==> config.mk <==
export PLATFORM = ihp-sg13g2
export DESIGN_NAME = pll_lock_monitor
export DESIGN_NICKNAME = d
export VERILOG_FILES = /design/src/rtl/pll_lock_monitor.sv
export SDC_FILE = /design/constraint.sdc
export NUM_CORES = 1
export LEC_CHECK = 0
export BUFFER_PORTS_ARGS = -buffer_cell sg13g2_buf_4
export CAP_MARGIN = 30
export CORE_MARGIN = 20
export CORE_UTILIZATION = 45
export DETAILED_ROUTE_END_ITERATION = 8
export PLACE_DENSITY = 0.61
export SETUP_SLACK_MARGIN = 0.4
export SYNTH_ARGS = -nofsm -noshare
export SYNTH_HDL_FRONTEND = slang
export SYNTH_SLANG_ARGS = --single-unit
==> constraint.sdc <==
create_clock -name fpga_clk_i -period 2.2 [get_ports fpga_clk_i]
set_input_delay 0 -clock fpga_clk_i [delete_from_list [all_inputs] [get_ports fpga_clk_i]]
set_output_delay 0 -clock fpga_clk_i [all_outputs]
set_load 0.01 [all_outputs]
==> src/rtl/pll_lock_monitor.sv <==
// Windowed phase-error statistics and hysteretic lock detector for the ADPLL.
// Optional loss-of-lock sticky flag (lol_sticky_o) is built when PLL_LOCK_STICKY_EN is defined.
module pll_lock_monitor #(
  parameter int ERR_WIDTH      = 8,
  parameter int WINDOW_LOG2    = 4,
  parameter int LOCK_THRESH    = 4,
  parameter int LOCK_WINDOWS   = 4,
  parameter int UNLOCK_WINDOWS = 2
) (
  input  logic                 fpga_clk_i,
  input  logic                 reset_i,
  input  logic                 enable_i,
  input  logic [ERR_WIDTH-1:0] error_i,
  input  logic                 error_valid_i,
  output logic [ERR_WIDTH-1:0] avg_err_o,
  output logic [ERR_WIDTH-1:0] peak_err_o,
  output logic                 window_done_o,
  output logic [1:0]           state_o,
  output logic                 lock_o
`ifdef PLL_LOCK_STICKY_EN
  ,
  output logic                 lol_sticky_o
`endif
);

  localparam int AW = ERR_WIDTH + WINDOW_LOG2;
  localparam int GW = $clog2(LOCK_WINDOWS + 1);
  localparam int BW = $clog2(UNLOCK_WINDOWS + 1);
  localparam logic [ERR_WIDTH-1:0] MAX_ABS  = {1'b0, {(ERR_WIDTH-1){1'b1}}};
  localparam logic [ERR_WIDTH-1:0] MOST_NEG = {1'b1, {(ERR_WIDTH-1){1'b0}}};
  localparam logic [ERR_WIDTH-1:0] THRESH   = ERR_WIDTH'(LOCK_THRESH);

  typedef enum logic [1:0] {
    UNLOCKED  = 2'b00,
    ACQUIRING = 2'b01,
    LOCKED    = 2'b10,
    LOSING    = 2'b11
  } state_t;

  state_t                 state_q, state_d;
  logic [GW-1:0]          good_cnt_q, good_cnt_d;
  logic [BW-1:0]          bad_cnt_q, bad_cnt_d;
  logic [WINDOW_LOG2-1:0] cnt_q;
  logic signed [AW-1:0]   acc_q, acc_sum, err_ext;
  logic [ERR_WIDTH-1:0]   peak_q, peak_final, abs_err;
  logic                   accept, window_end, good_window;

  assign accept     = enable_i & error_valid_i;
  assign window_end = accept & (&cnt_q);

  // The most-negative code has no positive twin, so it saturates.
  always_comb begin
    abs_err = error_i;
    if (error_i == MOST_NEG) begin
      abs_err = MAX_ABS;
    end else if (error_i[ERR_WIDTH-1]) begin
      abs_err = -error_i;
    end
  end

  assign err_ext     = {{WINDOW_LOG2{error_i[ERR_WIDTH-1]}}, error_i};
  assign acc_sum     = acc_q + err_ext;
  assign peak_final  = (abs_err > peak_q) ? abs_err : peak_q;
  assign good_window = (peak_final <= THRESH);

  always_comb begin
    state_d    = state_q;
    good_cnt_d = good_cnt_q;
    bad_cnt_d  = bad_cnt_q;
    if (window_end) begin
      case (state_q)
        UNLOCKED: begin
          if (good_window) begin
            if (LOCK_WINDOWS == 1) begin
              state_d    = LOCKED;
              good_cnt_d = '0;
            end else begin
              state_d    = ACQUIRING;
              good_cnt_d = GW'(1);
            end
          end
        end
        ACQUIRING: begin
          if (!good_window) begin
            state_d    = UNLOCKED;
            good_cnt_d = '0;
          end else if (good_cnt_q + 1'b1 >= GW'(LOCK_WINDOWS)) begin
            state_d    = LOCKED;
            good_cnt_d = '0;
          end else begin
            good_cnt_d = good_cnt_q + 1'b1;
          end
        end
        LOCKED: begin
          if (!good_window) begin
            if (UNLOCK_WINDOWS == 1) begin
              state_d   = UNLOCKED;
              bad_cnt_d = '0;
            end else begin
              state_d   = LOSING;
              bad_cnt_d = BW'(1);
            end
          end
        end
        LOSING: begin
          if (good_window) begin
            state_d   = LOCKED;
            bad_cnt_d = '0;
          end else if (bad_cnt_q + 1'b1 >= BW'(UNLOCK_WINDOWS)) begin
            state_d   = UNLOCKED;
            bad_cnt_d = '0;
          end else begin
            bad_cnt_d = bad_cnt_q + 1'b1;
          end
        end
        default: state_d = UNLOCKED;
      endcase
    end
  end

  // The final sample is folded in combinationally so results land one cycle after it.
  always_ff @(posedge fpga_clk_i or posedge reset_i) begin
    if (reset_i) begin
      cnt_q         <= '0;
      acc_q         <= '0;
      peak_q        <= '0;
      avg_err_o     <= '0;
      peak_err_o    <= '0;
      window_done_o <= 1'b0;
      state_q       <= UNLOCKED;
      good_cnt_q    <= '0;
      bad_cnt_q     <= '0;
      lock_o        <= 1'b0;
    end else begin
      window_done_o <= 1'b0;
      if (accept) begin
        cnt_q <= cnt_q + 1'b1;
        if (&cnt_q) begin
          avg_err_o     <= acc_sum[AW-1:WINDOW_LOG2];
          peak_err_o    <= peak_final;
          window_done_o <= 1'b1;
          acc_q         <= '0;
          peak_q        <= '0;
        end else begin
          acc_q  <= acc_sum;
          peak_q <= peak_final;
        end
      end
      state_q    <= state_d;
      good_cnt_q <= good_cnt_d;
      bad_cnt_q  <= bad_cnt_d;
      lock_o     <= state_d[1];
    end
  end

  assign state_o = state_q;

`ifdef PLL_LOCK_STICKY_EN
  always_ff @(posedge fpga_clk_i or posedge reset_i) begin
    if (reset_i) begin
      lol_sticky_o <= 1'b0;
    end else if (window_end && state_q[1] && (state_d == UNLOCKED)) begin
      lol_sticky_o <= 1'b1;
    end
  end
`endif

endmodule

==> qor.yml, run 1 <==
clock_tree:
  clock_latency_ns: 0.23
  ctsHtreeMaxLevel: 3
  cts_sinks: 46
  cts_tree: "built"
  root_buffer: "buf_4"
  cts_buffers: 9
  cts_buffer_depth: 2
  cts.reportedPaths.clkPinSlew_ns: 0.05
yosys:
  yosysSeqAreaShare_pct: 39.91
  syn-num-nets: 385
  synth_cell_types: 35
  syn_area_um2: 5646
  ys_warn_count: 1
  synthFlopType: "dfrbpq_1"
  syn_area_per_cell_um2: 15.14
  synth_cells: 373
  synth-seq-cells: 46
worst_setup_path:
  crit_fanout: 5
  startpoint_type: "flop"
  endpoint_kind: "flop"
  worstPathRequired_ns: 2.32
  worstSetupPathType: "reg2reg"
  arrival_ns: 1.88
floorplanning:
  start_util_pct: 47.70
  die_w_um: 152.0
  io_pins: 32
  tap-cell-count: 0
  fp.dieH_um: 152.0
  core_um2: 11840
  num_rows: 28
  dieArea_um2: 23110
layout:
  most-common-layout-cells: "44 x o21ai_1, 44 x dfrbpq_1, 43 x nand2_1"
  fin_area_um2: 6330
  fill_cells: 663
  num-nets-final: 448
  drive_above_1_share_pct: 13.76
  regArea_um2: 2257
  multi_input_area_um2: 3045
  syn2layout_area_growth_pct: 12.11
  insertedDiodeCount: 0
drt:
  wl_per_cell_um: 23.97
  num_vias: 2790
  first_pass_iters: 4
  dr_wl_metal4_um: 318
  metal2_length_um: 5328
  ant_nets: 0
  metal3_length_um: 4804
  via_per_inst: 6.399
  wl_um: 10450
  drc: 0
  drtIter0Drc: 183
placement:
  hpwlAfterDp_um: 7970
  placed_cell_area_um2: 6017
  portBuffers: 31
  routabilityCongestion: 0.5250
sta:
  setup_violations: 0
  rsz0062_at_grt: "no"
  max-slew-margin-rel_pct: 86.65
  period_minus_slack_ns: 1.763
  hold_viol_final: 0
  period_share_pct: 80.13
  tightest_slew_ns: 0.3349
  maxSlewViolCount: 0
  max_freq_mhz: 567.3
  finClkSkew_ns: 0.009758
  fin_tns_setup_ns: 0
  fanout_violations: 0
global_route:
  grt_max_degree: 9
  grt_pass1_vias: 2793
  grt_antenna_before_repair: 0
  track_usage_pct: 6.103
  grt_overflow: 0
  grt_first_pass_wirelength_um: 16620
worst_hold_path:
  worst_hold_path_type: "in2reg"
job:
  cap_violations: 0
run_status:
  status: "completed"
power_and_ir_drop:
  p_leak_nw: 377.4
  ir_worst_vdd_uv: 4879
  powerDensity_nw_per_um2: 488.1
## critical path, cell delays in order, from the launching register on
cell,delay (ns)
dfrbpq_2,0.21
a22oi_1,0.20
nor2_2,0.11
a221oi_1,0.25
a21o_1,0.19
and3_1,0.14
nor4_2,0.05
buf_2,0.10
mux2_1,0.16
a21o_1,0.13
a21o_1,0.11
## metrics by stage
step | std cells | util, % | hold WS (ns) | power [mW] | setup slack (ns)
6_report | 436 | 53.48 | 0.03816 | 3.090 | 0.4371
5_1_grt | 436 | 53.48 | 0.02830 | 3.258 | 0.3508
4_1_cts | 429 | 52.51 | 0.03007 | 3.040 | 0.4580
3_5_place_dp | 414 | 50.83 | 0.2081 | 2.693 | 0.2648
3_3_place_gp | 414 | 50.83 | 0.1987 | 2.671 | 0.2919
2_1_floorplan | 373 | - | 0.1673 | 2.471 | 0.5866
## per-layer routing
metal / up-vias / share of wire (%) / global-route usage [%]
Metal1: 1472 / - / -
Metal2: 1254 / 51 / 14.29
Metal3: 64 / 46 / 10.48
Metal4: 0 / 3.0 / 0.03932
Metal5: - / 0 / 0
## cell usage after synthesis, types with 5 or more instances
cell       n  area share, %
a21o_1    18            4.0
a21oi_1   17            2.7
a22oi_1   10            1.9
and2_1     8            1.3
and3_1     5            1.1
buf_1     10            1.3
dfrbpq_1  46             40
inv_1     19            1.8
mux2_1    13            4.2
nand2_1   43            5.5
nand3_1   15            2.4
nand3b_1   5            1.1
nor2_1    26            3.3
nor2b_1    6           0.96
nor3_1    13            2.1
nor4_1     9            1.7
o21ai_1   44            7.1
or2_1      7            1.1
or3_1      5            1.1
xnor2_1   15            3.9
## power breakdown
| part | switching [mW] | internal (mW) | total, mW |
|---|---|---|---|
| logic | 0.521 | 0.526 | 1.05 |
| clock network | 0.187 | 0.153 | 0.341 |
| registers | 0.189 | 1.51 | 1.70 |
## layout make-up
| class | instances | area share [%] |
|---|---|---|
| clock buffer | 9 | 2.064 |
| sequential | 46 | 35.65 |
| clock inverter | 2 | 0.1720 |
| timing repair buffer | 73 | 12.38 |
| inverter | 19 | 1.634 |
| multi-input combinational | 287 | 48.09 |
## final timing paths
| check | slack, ns | start | end | cells after the start |
|---|---|---|---|---|
| worst max-delay path | 0.44 | acc_q[1] | acc_q[9] | 10 |
| worst min-delay path | 0.04 | error_i[0] | acc_q[0] | 4 |
| worst max register to register | 0.44 | acc_q[1] | acc_q[9] | 10 |
| worst min register to register | 0.28 | avg_err_o[2] | avg_err_o[2] | 2 |
| max in group asynchronous | 1.51 | reset_i | acc_q[6] | 4 |
| min in group asynchronous | 0.11 | reset_i | avg_err_o[3] | 2 |
## repair_timing
item,4_1_cts,5_1_grt
setup buffers,1,7
setup endpoints to repair,7,7
hold buffers,3,0
hold endpoints to repair,2,0
pin swaps,1,8
resized for setup,0,10
## registers in the layout, indices dropped and copies added, names as in the netlist
name	cells
acc_q	12
avg_err_o	8
peak_err_o	8
peak_q	8
cnt_q	4
good_cnt_q	2
state_o	2
bad_cnt_q	1
window_done_o	1
## cells by family (layout without fill, tap and decap cells)
group                     count (synthesis)  in the layout  synth area share [%]
xor gates and xnor gates                 18             18                 4.628
muxes                                    16             16                 5.238
and+or+nand+nor                         159            159                 25.93
DFF                                      46             46                 39.91
AOI/OAI and AO/OA                        94             94                 17.06
buffers and inverters                    40            103                 7.231
No activity file was read; power rests on OpenSTA's default activity.
==> run 2, diff against run 1 <==
--- a/config.mk
+++ b/config.mk
@@ -10,7 +10,7 @@
 export CORE_MARGIN = 20
 export CORE_UTILIZATION = 45
 export DETAILED_ROUTE_END_ITERATION = 8
-export PLACE_DENSITY = 0.61
+export PLACE_DENSITY = 0.64
 export SETUP_SLACK_MARGIN = 0.4
 export SYNTH_ARGS = -nofsm -noshare
 export SYNTH_HDL_FRONTEND = slang
==> constraint.sdc (replaced) <==
create_clock -name fpga_clk_i -period 1.5 [get_ports fpga_clk_i]
set_input_delay 0 -clock fpga_clk_i [delete_from_list [all_inputs] [get_ports fpga_clk_i]]
set_output_delay 0 -clock fpga_clk_i [all_outputs]
set_load 0.01 [all_outputs]
==> run 2 against run 1 <==
  * The run now ends with negative setup slack unresolved
  * Via count rose by 9.7%
  * Total power rose by 60%
  * First-iteration DRC count decreased by 27%
  * Cell area rose by 11%
  * Critical endpoint is now avg_err_o[7]
  * Largest power group unchanged
==> qor.yml, run 2 (synthesis results as in run 1) <==
run_status:
  status: "finished, violations left"
  violations: "negative setup slack"
worst_setup_path:
  rr_worst_depth: 12  # +2
  arrival_ns: 1.79  # -0.09 ns
  worstSetupPathType: "reg2reg"
  timing.reg2reg.setup_slack_ns: -0.18  # -0.62 ns
  regToRegEndpoint: "avg_err_o[7]"
  endpoint_kind: "flop"
  crit_fanout: 4  # -1
  startpoint_type: "flop"
  worstPathRequired_ns: 1.61  # -0.71 ns
  reg2reg_from: "acc_q[1]"
drt:
  ant_nets: 0  # unchanged
  first_pass_iters: 4  # unchanged
  num_vias: 3061  # +9.7%
  via_per_inst: 6.014  # -6.0%
  wl_per_cell_um: 22.21  # -7.3%
  drc: 0  # unchanged
  drtIter0Drc: 134  # -27%
  wl_um: 11310  # +8.2%
global_route:
  grt_max_degree: 9  # unchanged
  grt_antenna_before_repair: 0  # unchanged
  grt_pass1_vias: 3099  # +11%
  track_usage_pct: 6.764  # +0.66 points
  grt_overflow: 0  # unchanged
  grt_first_pass_wirelength_um: 18620  # +12%
clock_tree:
  root_buffer: "buf_4"
  cts_buffers: 9  # unchanged
  cts_hold_buf: 0  # -3
  cts_sinks: 46  # unchanged
  ctsHtreeMaxLevel: 3  # unchanged
  clock_latency_ns: 0.23  # about the same
  cts_buffer_depth: 2  # unchanged
  cts_tree: "built"
  cts.reportedPaths.clkPinSlew_ns: 0.05  # about the same
power_and_ir_drop:
  p_leak_nw: 336.4  # -11%
  p_comb_share_pct: 38.8  # +4.9 points
  p_sw_mw: 1.399  # +56%
  p_int_mw: 3.539  # +61%
  seq_power_share_pct: 50.4  # -4.7 points
  swShare_pct: 28.32  # -0.72 points
  clkPwrFrac_pct: 10.9  # about the same
  total_power_mw: 4.938  # +60%
  powerDensity_nw_per_um2: 703.1  # +44%
  ir_worst_vdd_uv: 8396  # +72%
floorplanning:
  die_w_um: 152.0  # unchanged
  num_rows: 28  # unchanged
  dieArea_um2: 23110  # unchanged
  io_pins: 32  # unchanged
  core_um2: 11840  # unchanged
  fp.dieH_um: 152.0  # unchanged
  tap-cell-count: 0  # unchanged
  start_util_pct: 47.70  # unchanged
sta:
  fin_tns_setup_ns: -1.781  # -1.781 ns
  max-slew-margin-rel_pct: 90.67  # +4.0 points
  period_share_pct: 112.2  # +32 points
  period_minus_slack_ns: 1.683  # -0.07991 ns
  rsz0062_at_grt: "yes"
  max_freq_mhz: 594.2  # +4.7%
  hold_viol_final: 0  # unchanged
  maxSlewViolCount: 0  # unchanged
  fin_ws_ns: -0.1830  # -0.6201 ns
  fin_hold_ws_ns: 0.02091  # -0.01724 ns
  setup_violations: 14  # +14
  tightest_slew_ns: 0.2340  # -0.1008 ns
  finClkSkew_ns: 0.007064  # -0.002694 ns
  fanout_violations: 0  # unchanged
layout:
  mostFrequentLayoutCell: "buf_1"
  layout.cells.non_filler: 509  # +17%
  drive_above_1_share_pct: 19.65  # +5.9 points
  syn2layout_area_growth_pct: 24.39
  regMostFlops: "acc_q"
  most-common-layout-cells: "93 x buf_1, 44 x o21ai_1, 43 x buf_4"
  largest_reg_flops: 12  # unchanged
  num-nets-final: 516  # +15%
  insertedDiodeCount: 0  # unchanged
  fill_cells: 669  # +0.90%
worst_hold_path:
  hold_start: "enable_i"
  min_path_cells: 3  # -1
  worst_hold_path_type: "in2reg"
  whs_endpoint: "cnt_q[0]"
job:
  cap_violations: 0  # unchanged
placement:
  placed_cells: 474  # +14%
  hpwlAfterDp_um: 8714  # +9.3%
  portBuffers: 31  # unchanged
  routabilityCongestion: 0.5089  # -3.1%
## run 2: cell count changes in the layout (fill, tap and decap cells not counted), moves of 3 or more
| cell | change |
|---|---|
| mux2_2 | +3 |
| buf_2 | +13 |
| nor2_2 | +3 |
| buf_1 | +55 |
| buf_4 | +3 |
| mux2_1 | -3 |
| buf_8 | +5 |
| nor2_1 | -3 |
| dlygate4sd3_1 | -3 |
## run 2: how the worst max path moves through the flow
| stage | startpoint | slack (ns) | cells past startpoint | end |
|---|---|---|---|---|
| after floorplan | acc_q[1] | -0.05 | 10 | acc_q[9] |
| after global placement | acc_q[1] | -0.11 | 9 | acc_q[9] |
| after detailed placement | acc_q[1] | -0.18 | 10 | acc_q[7] |
| after CTS | acc_q[1] | -0.09 | 10 | acc_q[9] |
| after global routing | acc_q[0] | -0.30 | 12 | avg_err_o[4] |
| final | acc_q[1] | -0.18 | 12 | avg_err_o[7] |
## run 2: critical path: stages (launching register included)
cell      delay, ns
dfrbpq_2       0.20
a22oi_1        0.09
buf_1          0.10
nor4_2         0.16
nor4_2         0.09
buf_1          0.08
a21oi_2        0.09
nor3_2         0.05
nor4_2         0.16
buf_2          0.14
mux2_2         0.21
xnor2_1        0.10
o21ai_1        0.08
## run 2: final cells by class
cell class	instances	area [um^2]	share of cell area [%]
sequential	46	2261	32.19
clock inverter	2	10.89	0.1550
multi-input combinational	287	3097	44.10
clock buffer	14	166.9	2.377
inverter	19	110.7	1.576
timing repair buffer	141	1377	19.61
## run 2: stage by stage
step / utilization (%) / instance area [um^2] / setup WS (ns)
6_report: 59.33 / 7024 / -0.1830
2_1_floorplan: - / 5719 / -0.05080
3_5_place_dp: 55.35 / 6552 / -0.1778
4_1_cts: 58.05 / 6871 / -0.08564
3_3_place_gp: 55.35 / 6552 / -0.1109
5_1_grt: 59.33 / 7024 / -0.2986
## run 2: power by group through the flow
| stage | Combinational [mW] | Clock, mW | Sequential (mW) |
|---|---|---|---|
| 6_report | 1.92 | 0.536 | 2.49 |
| 3_5_place_dp | 1.64 | 0 | 2.49 |
| 5_1_grt | 2.09 | 0.601 | 2.53 |
| 4_1_cts | 1.79 | 0.555 | 2.48 |
| 3_3_place_gp | 1.61 | 0 | 2.47 |
| 2_1_floorplan | 1.19 | 0 | 2.46 |
## run 2: per-layer routing
metal,wire length (um),global-route usage (%),share of wire [%]
Metal3,4532,9.704,40
Metal2,6392,18.40,57
Metal5,0,0,0
Metal4,381,0,3.4
## run 2: timing repair
item / in CTS / in global routing
pin swaps: 12 / 17
hold endpoints to repair: 0 / 0
setup buffers: 10 / 9
gates resized for setup: 15 / 23
setup endpoints to repair: 35 / 40
==> run 3, diff against run 2 <==
--- a/config.mk
+++ b/config.mk
@@ -10,8 +10,9 @@
 export CORE_MARGIN = 20
 export CORE_UTILIZATION = 45
 export DETAILED_ROUTE_END_ITERATION = 8
-export PLACE_DENSITY = 0.64
+export PLACE_DENSITY_LB_ADDON = 0.1
 export SETUP_SLACK_MARGIN = 0.4
 export SYNTH_ARGS = -nofsm -noshare
 export SYNTH_HDL_FRONTEND = slang
 export SYNTH_SLANG_ARGS = --single-unit
+export TNS_END_PERCENT = 100
==> run 3 against run 2 <==
  * The flow still finishes with violations (negative setup slack)
  * Core utilization decreased by 0.23 points
  * Cell area decreased by 0.39%
  * Sequential share of layout area increased by 0.23 points
  * Fmax increased by 4.7%
  * Register-to-register slack improved by 0.08 ns
  * Routed wire length decreased by 2.5%
  * Sequential power about the same
  * Total power decreased by 1.6%
  * Clock skew increased by 0.00095 ns
  * Critical path type unchanged
  * Largest cell class unchanged
==> qor.yml, run 3 (synthesis results as in run 1) <==
run_status:
  status: "finished, violations left"
  violations: "negative setup slack"
worst_setup_path:
  worstPathRequired_ns: 1.63  # +0.02 ns
  crit_family: "compound AO/OA/AOI/OAI gates"
  startpoint_type: "flop"
  arrival_ns: 1.73  # -0.06 ns
  critPathMaxStageDelay_ns: 0.20  # about the same
  crit_chain: "a22oi_1 > nor2_2 > a221oi_1 > buf_2 > a21o_1 > and3_1 > nor4_2 > buf_2 > mux2_1 > a21o_1 > a21o_1"
  crit_slowest_cell: "dfrbpq_2"
  path_common_cell: "a21o_1"
  crit_fanout: 5  # +1
  worst-path-buf-inv: 2  # -1
  endpoint_kind: "flop"
  worstSetupPathType: "reg2reg"
placement:
  routabilityCongestion: 0.5162  # +1.4%
  placed_cells: 476  # +0.42%
  portBuffers: 31  # unchanged
  hpwlAfterDp_um: 8642  # -0.82%
clock_tree:
  cts_tree: "built"
  cts.reportedPaths.clkPinSlew_ns: 0.05  # about the same
  clock_latency_ns: 0.23  # about the same
  cts_buffers: 9  # unchanged
  ctsHtreeMaxLevel: 3  # unchanged
  cts_sinks: 46  # unchanged
  root_buffer: "buf_4"
  cts_hold_buf: 0  # unchanged
  cts_buffer_depth: 2  # unchanged
job:
  cap_violations: 0  # unchanged
sta:
  maxSlewViolCount: 0  # unchanged
  setup_violations: 11  # -3
  period_share_pct: 107.2  # -5.0 points
  fanout_violations: 0  # unchanged
  tightest_slew_ns: 0.3397  # +0.1057 ns
  max-slew-margin-rel_pct: 86.45  # -4.2 points
  fin_ws_ns: -0.1073  # +0.07562 ns
  period_minus_slack_ns: 1.607  # -0.07562 ns
  max_freq_mhz: 622.1  # +4.7%
  hold_viol_final: 0  # unchanged
  finClkSkew_ns: 0.008013  # +0.0009483 ns
  rsz0062_at_grt: "yes"
layout:
  fin_util_pct: 59.10  # -0.23 points
  regMostFlops: "acc_q"
  drive_above_1_share_pct: 20.04  # +0.39 points
  largest_reg_flops: 12  # unchanged
  most-common-layout-cells: "90 x buf_1, 44 x o21ai_1, 42 x buf_4"
  layout.cells.non_filler: 509  # unchanged
  num-nets-final: 516  # unchanged
  insertedDiodeCount: 0  # unchanged
  mostFrequentLayoutCell: "buf_1"
  syn2layout_area_growth_pct: 23.91
floorplanning:
  start_util_pct: 47.70  # unchanged
  io_pins: 32  # unchanged
  dieArea_um2: 23110  # unchanged
  num_rows: 28  # unchanged
  core_um2: 11840  # unchanged
  die_w_um: 152.0  # unchanged
  fp.dieH_um: 152.0  # unchanged
  tap-cell-count: 0  # unchanged
power_and_ir_drop:
  p_leak_nw: 338.9  # +0.73%
  total_power_mw: 4.858  # -1.6%
  ir_worst_vdd_uv: 7531  # -10%
  powerDensity_nw_per_um2: 694.4  # -1.2%
drt:
  drc: 0  # unchanged
  wl_um: 11020  # -2.5%
  metal3_length_um: 4690  # +3.5%
  dr_wl_metal4_um: 310  # -19%
  num_vias: 3044  # -0.56%
  wl_per_cell_um: 21.65  # -2.5%
  drtIter0Drc: 203  # +51%
  first_pass_iters: 4  # unchanged
  routed.top_layer: "Metal4"
  metal2_length_um: 6017  # -5.9%
  via_per_inst: 5.980  # -0.56%
  ant_nets: 0  # unchanged
global_route:
  track_usage_pct: 6.619  # -0.15 points
  grt_overflow: 0  # unchanged
  grt_first_pass_wirelength_um: 18010  # -3.2%
  grt_antenna_before_repair: 0  # unchanged
  grt_pass1_vias: 3010  # -2.9%
  grt_max_degree: 9  # unchanged
worst_hold_path:
  worst_hold_path_type: "in2reg"
-- run 3: changes by cell type in the layout (fill, tap and decap cells not counted), moves of 3 or more --
cell	before	now
buf_2	14	19
dfrbpq_1	42	38
dfrbpq_2	4	8
buf_1	93	90
-- run 3: worst paths after layout --
| kind | from | to | slack (ns) | depth (start not counted) |
|---|---|---|---|---|
| setup / recovery | acc_q[1] | acc_q[9] | -0.11 | 11 |
| hold / removal | error_i[0] | acc_q[0] | 0.06 | 4 |
| setup reg to reg | acc_q[1] | acc_q[9] | -0.11 | 11 |
| hold reg to reg | avg_err_o[4] | avg_err_o[4] | 0.29 | 2 |
| max in group asynchronous | reset_i | acc_q[8] | 0.93 | 4 |
| min in group asynchronous | reset_i | cnt_q[0] | 0.12 | 2 |
-- run 3: final cells by class --
class	count	area (um^2)
fill	670	4841
multi-input combinational	287	3079
sequential	46	2268
timing repair buffer	141	1363
clock buffer	14	166.9
inverter	19	108.9
clock inverter	2	10.89
-- run 3: tightest hold or removal path: cells and delay by family --
family | cells | cell delay, ns
buffers and inverters | 2 | 0.16
AO/OA/AOI/OAI | 1 | 0.06
AND/OR/NAND/NOR | 1 | 0.04
-- run 3: timing repair --
item / 4_1_cts / 5_1_grt
endpoints found under the setup margin: 40 / 40
pin swaps: 15 / 13
gates resized for setup: 13 / 20
setup buffers: 6 / 11
-- run 3: stage by stage --
stage | TNS [ns] | hold slack, ns | setup WS (ns) | cell area, um^2
after floorplan | -0.06040 | 0.1673 | -0.05080 | 5719
after global placement | -1.171 | 0.2267 | -0.1262 | 6574
after detailed placement | -1.681 | 0.2313 | -0.1478 | 6574
after CTS | -0.7735 | 0.05234 | -0.1116 | 6840
after global routing | -1.690 | 0.08420 | -0.1845 | 6996
final | -0.7668 | 0.05569 | -0.1073 | 6996
-- run 3: report_power, final --
group | internal [mW] | switching (mW)
Sequential | 2.23 | 0.241
Clock | 0.262 | 0.285
Combinational | 1.01 | 0.832
-- run 3: metal layers --
metal   up-vias  GRT usage (%)
Metal1     1619              -
Metal2     1369          16.99
Metal3       56          10.27
Metal4        0              0
Metal5        -              0
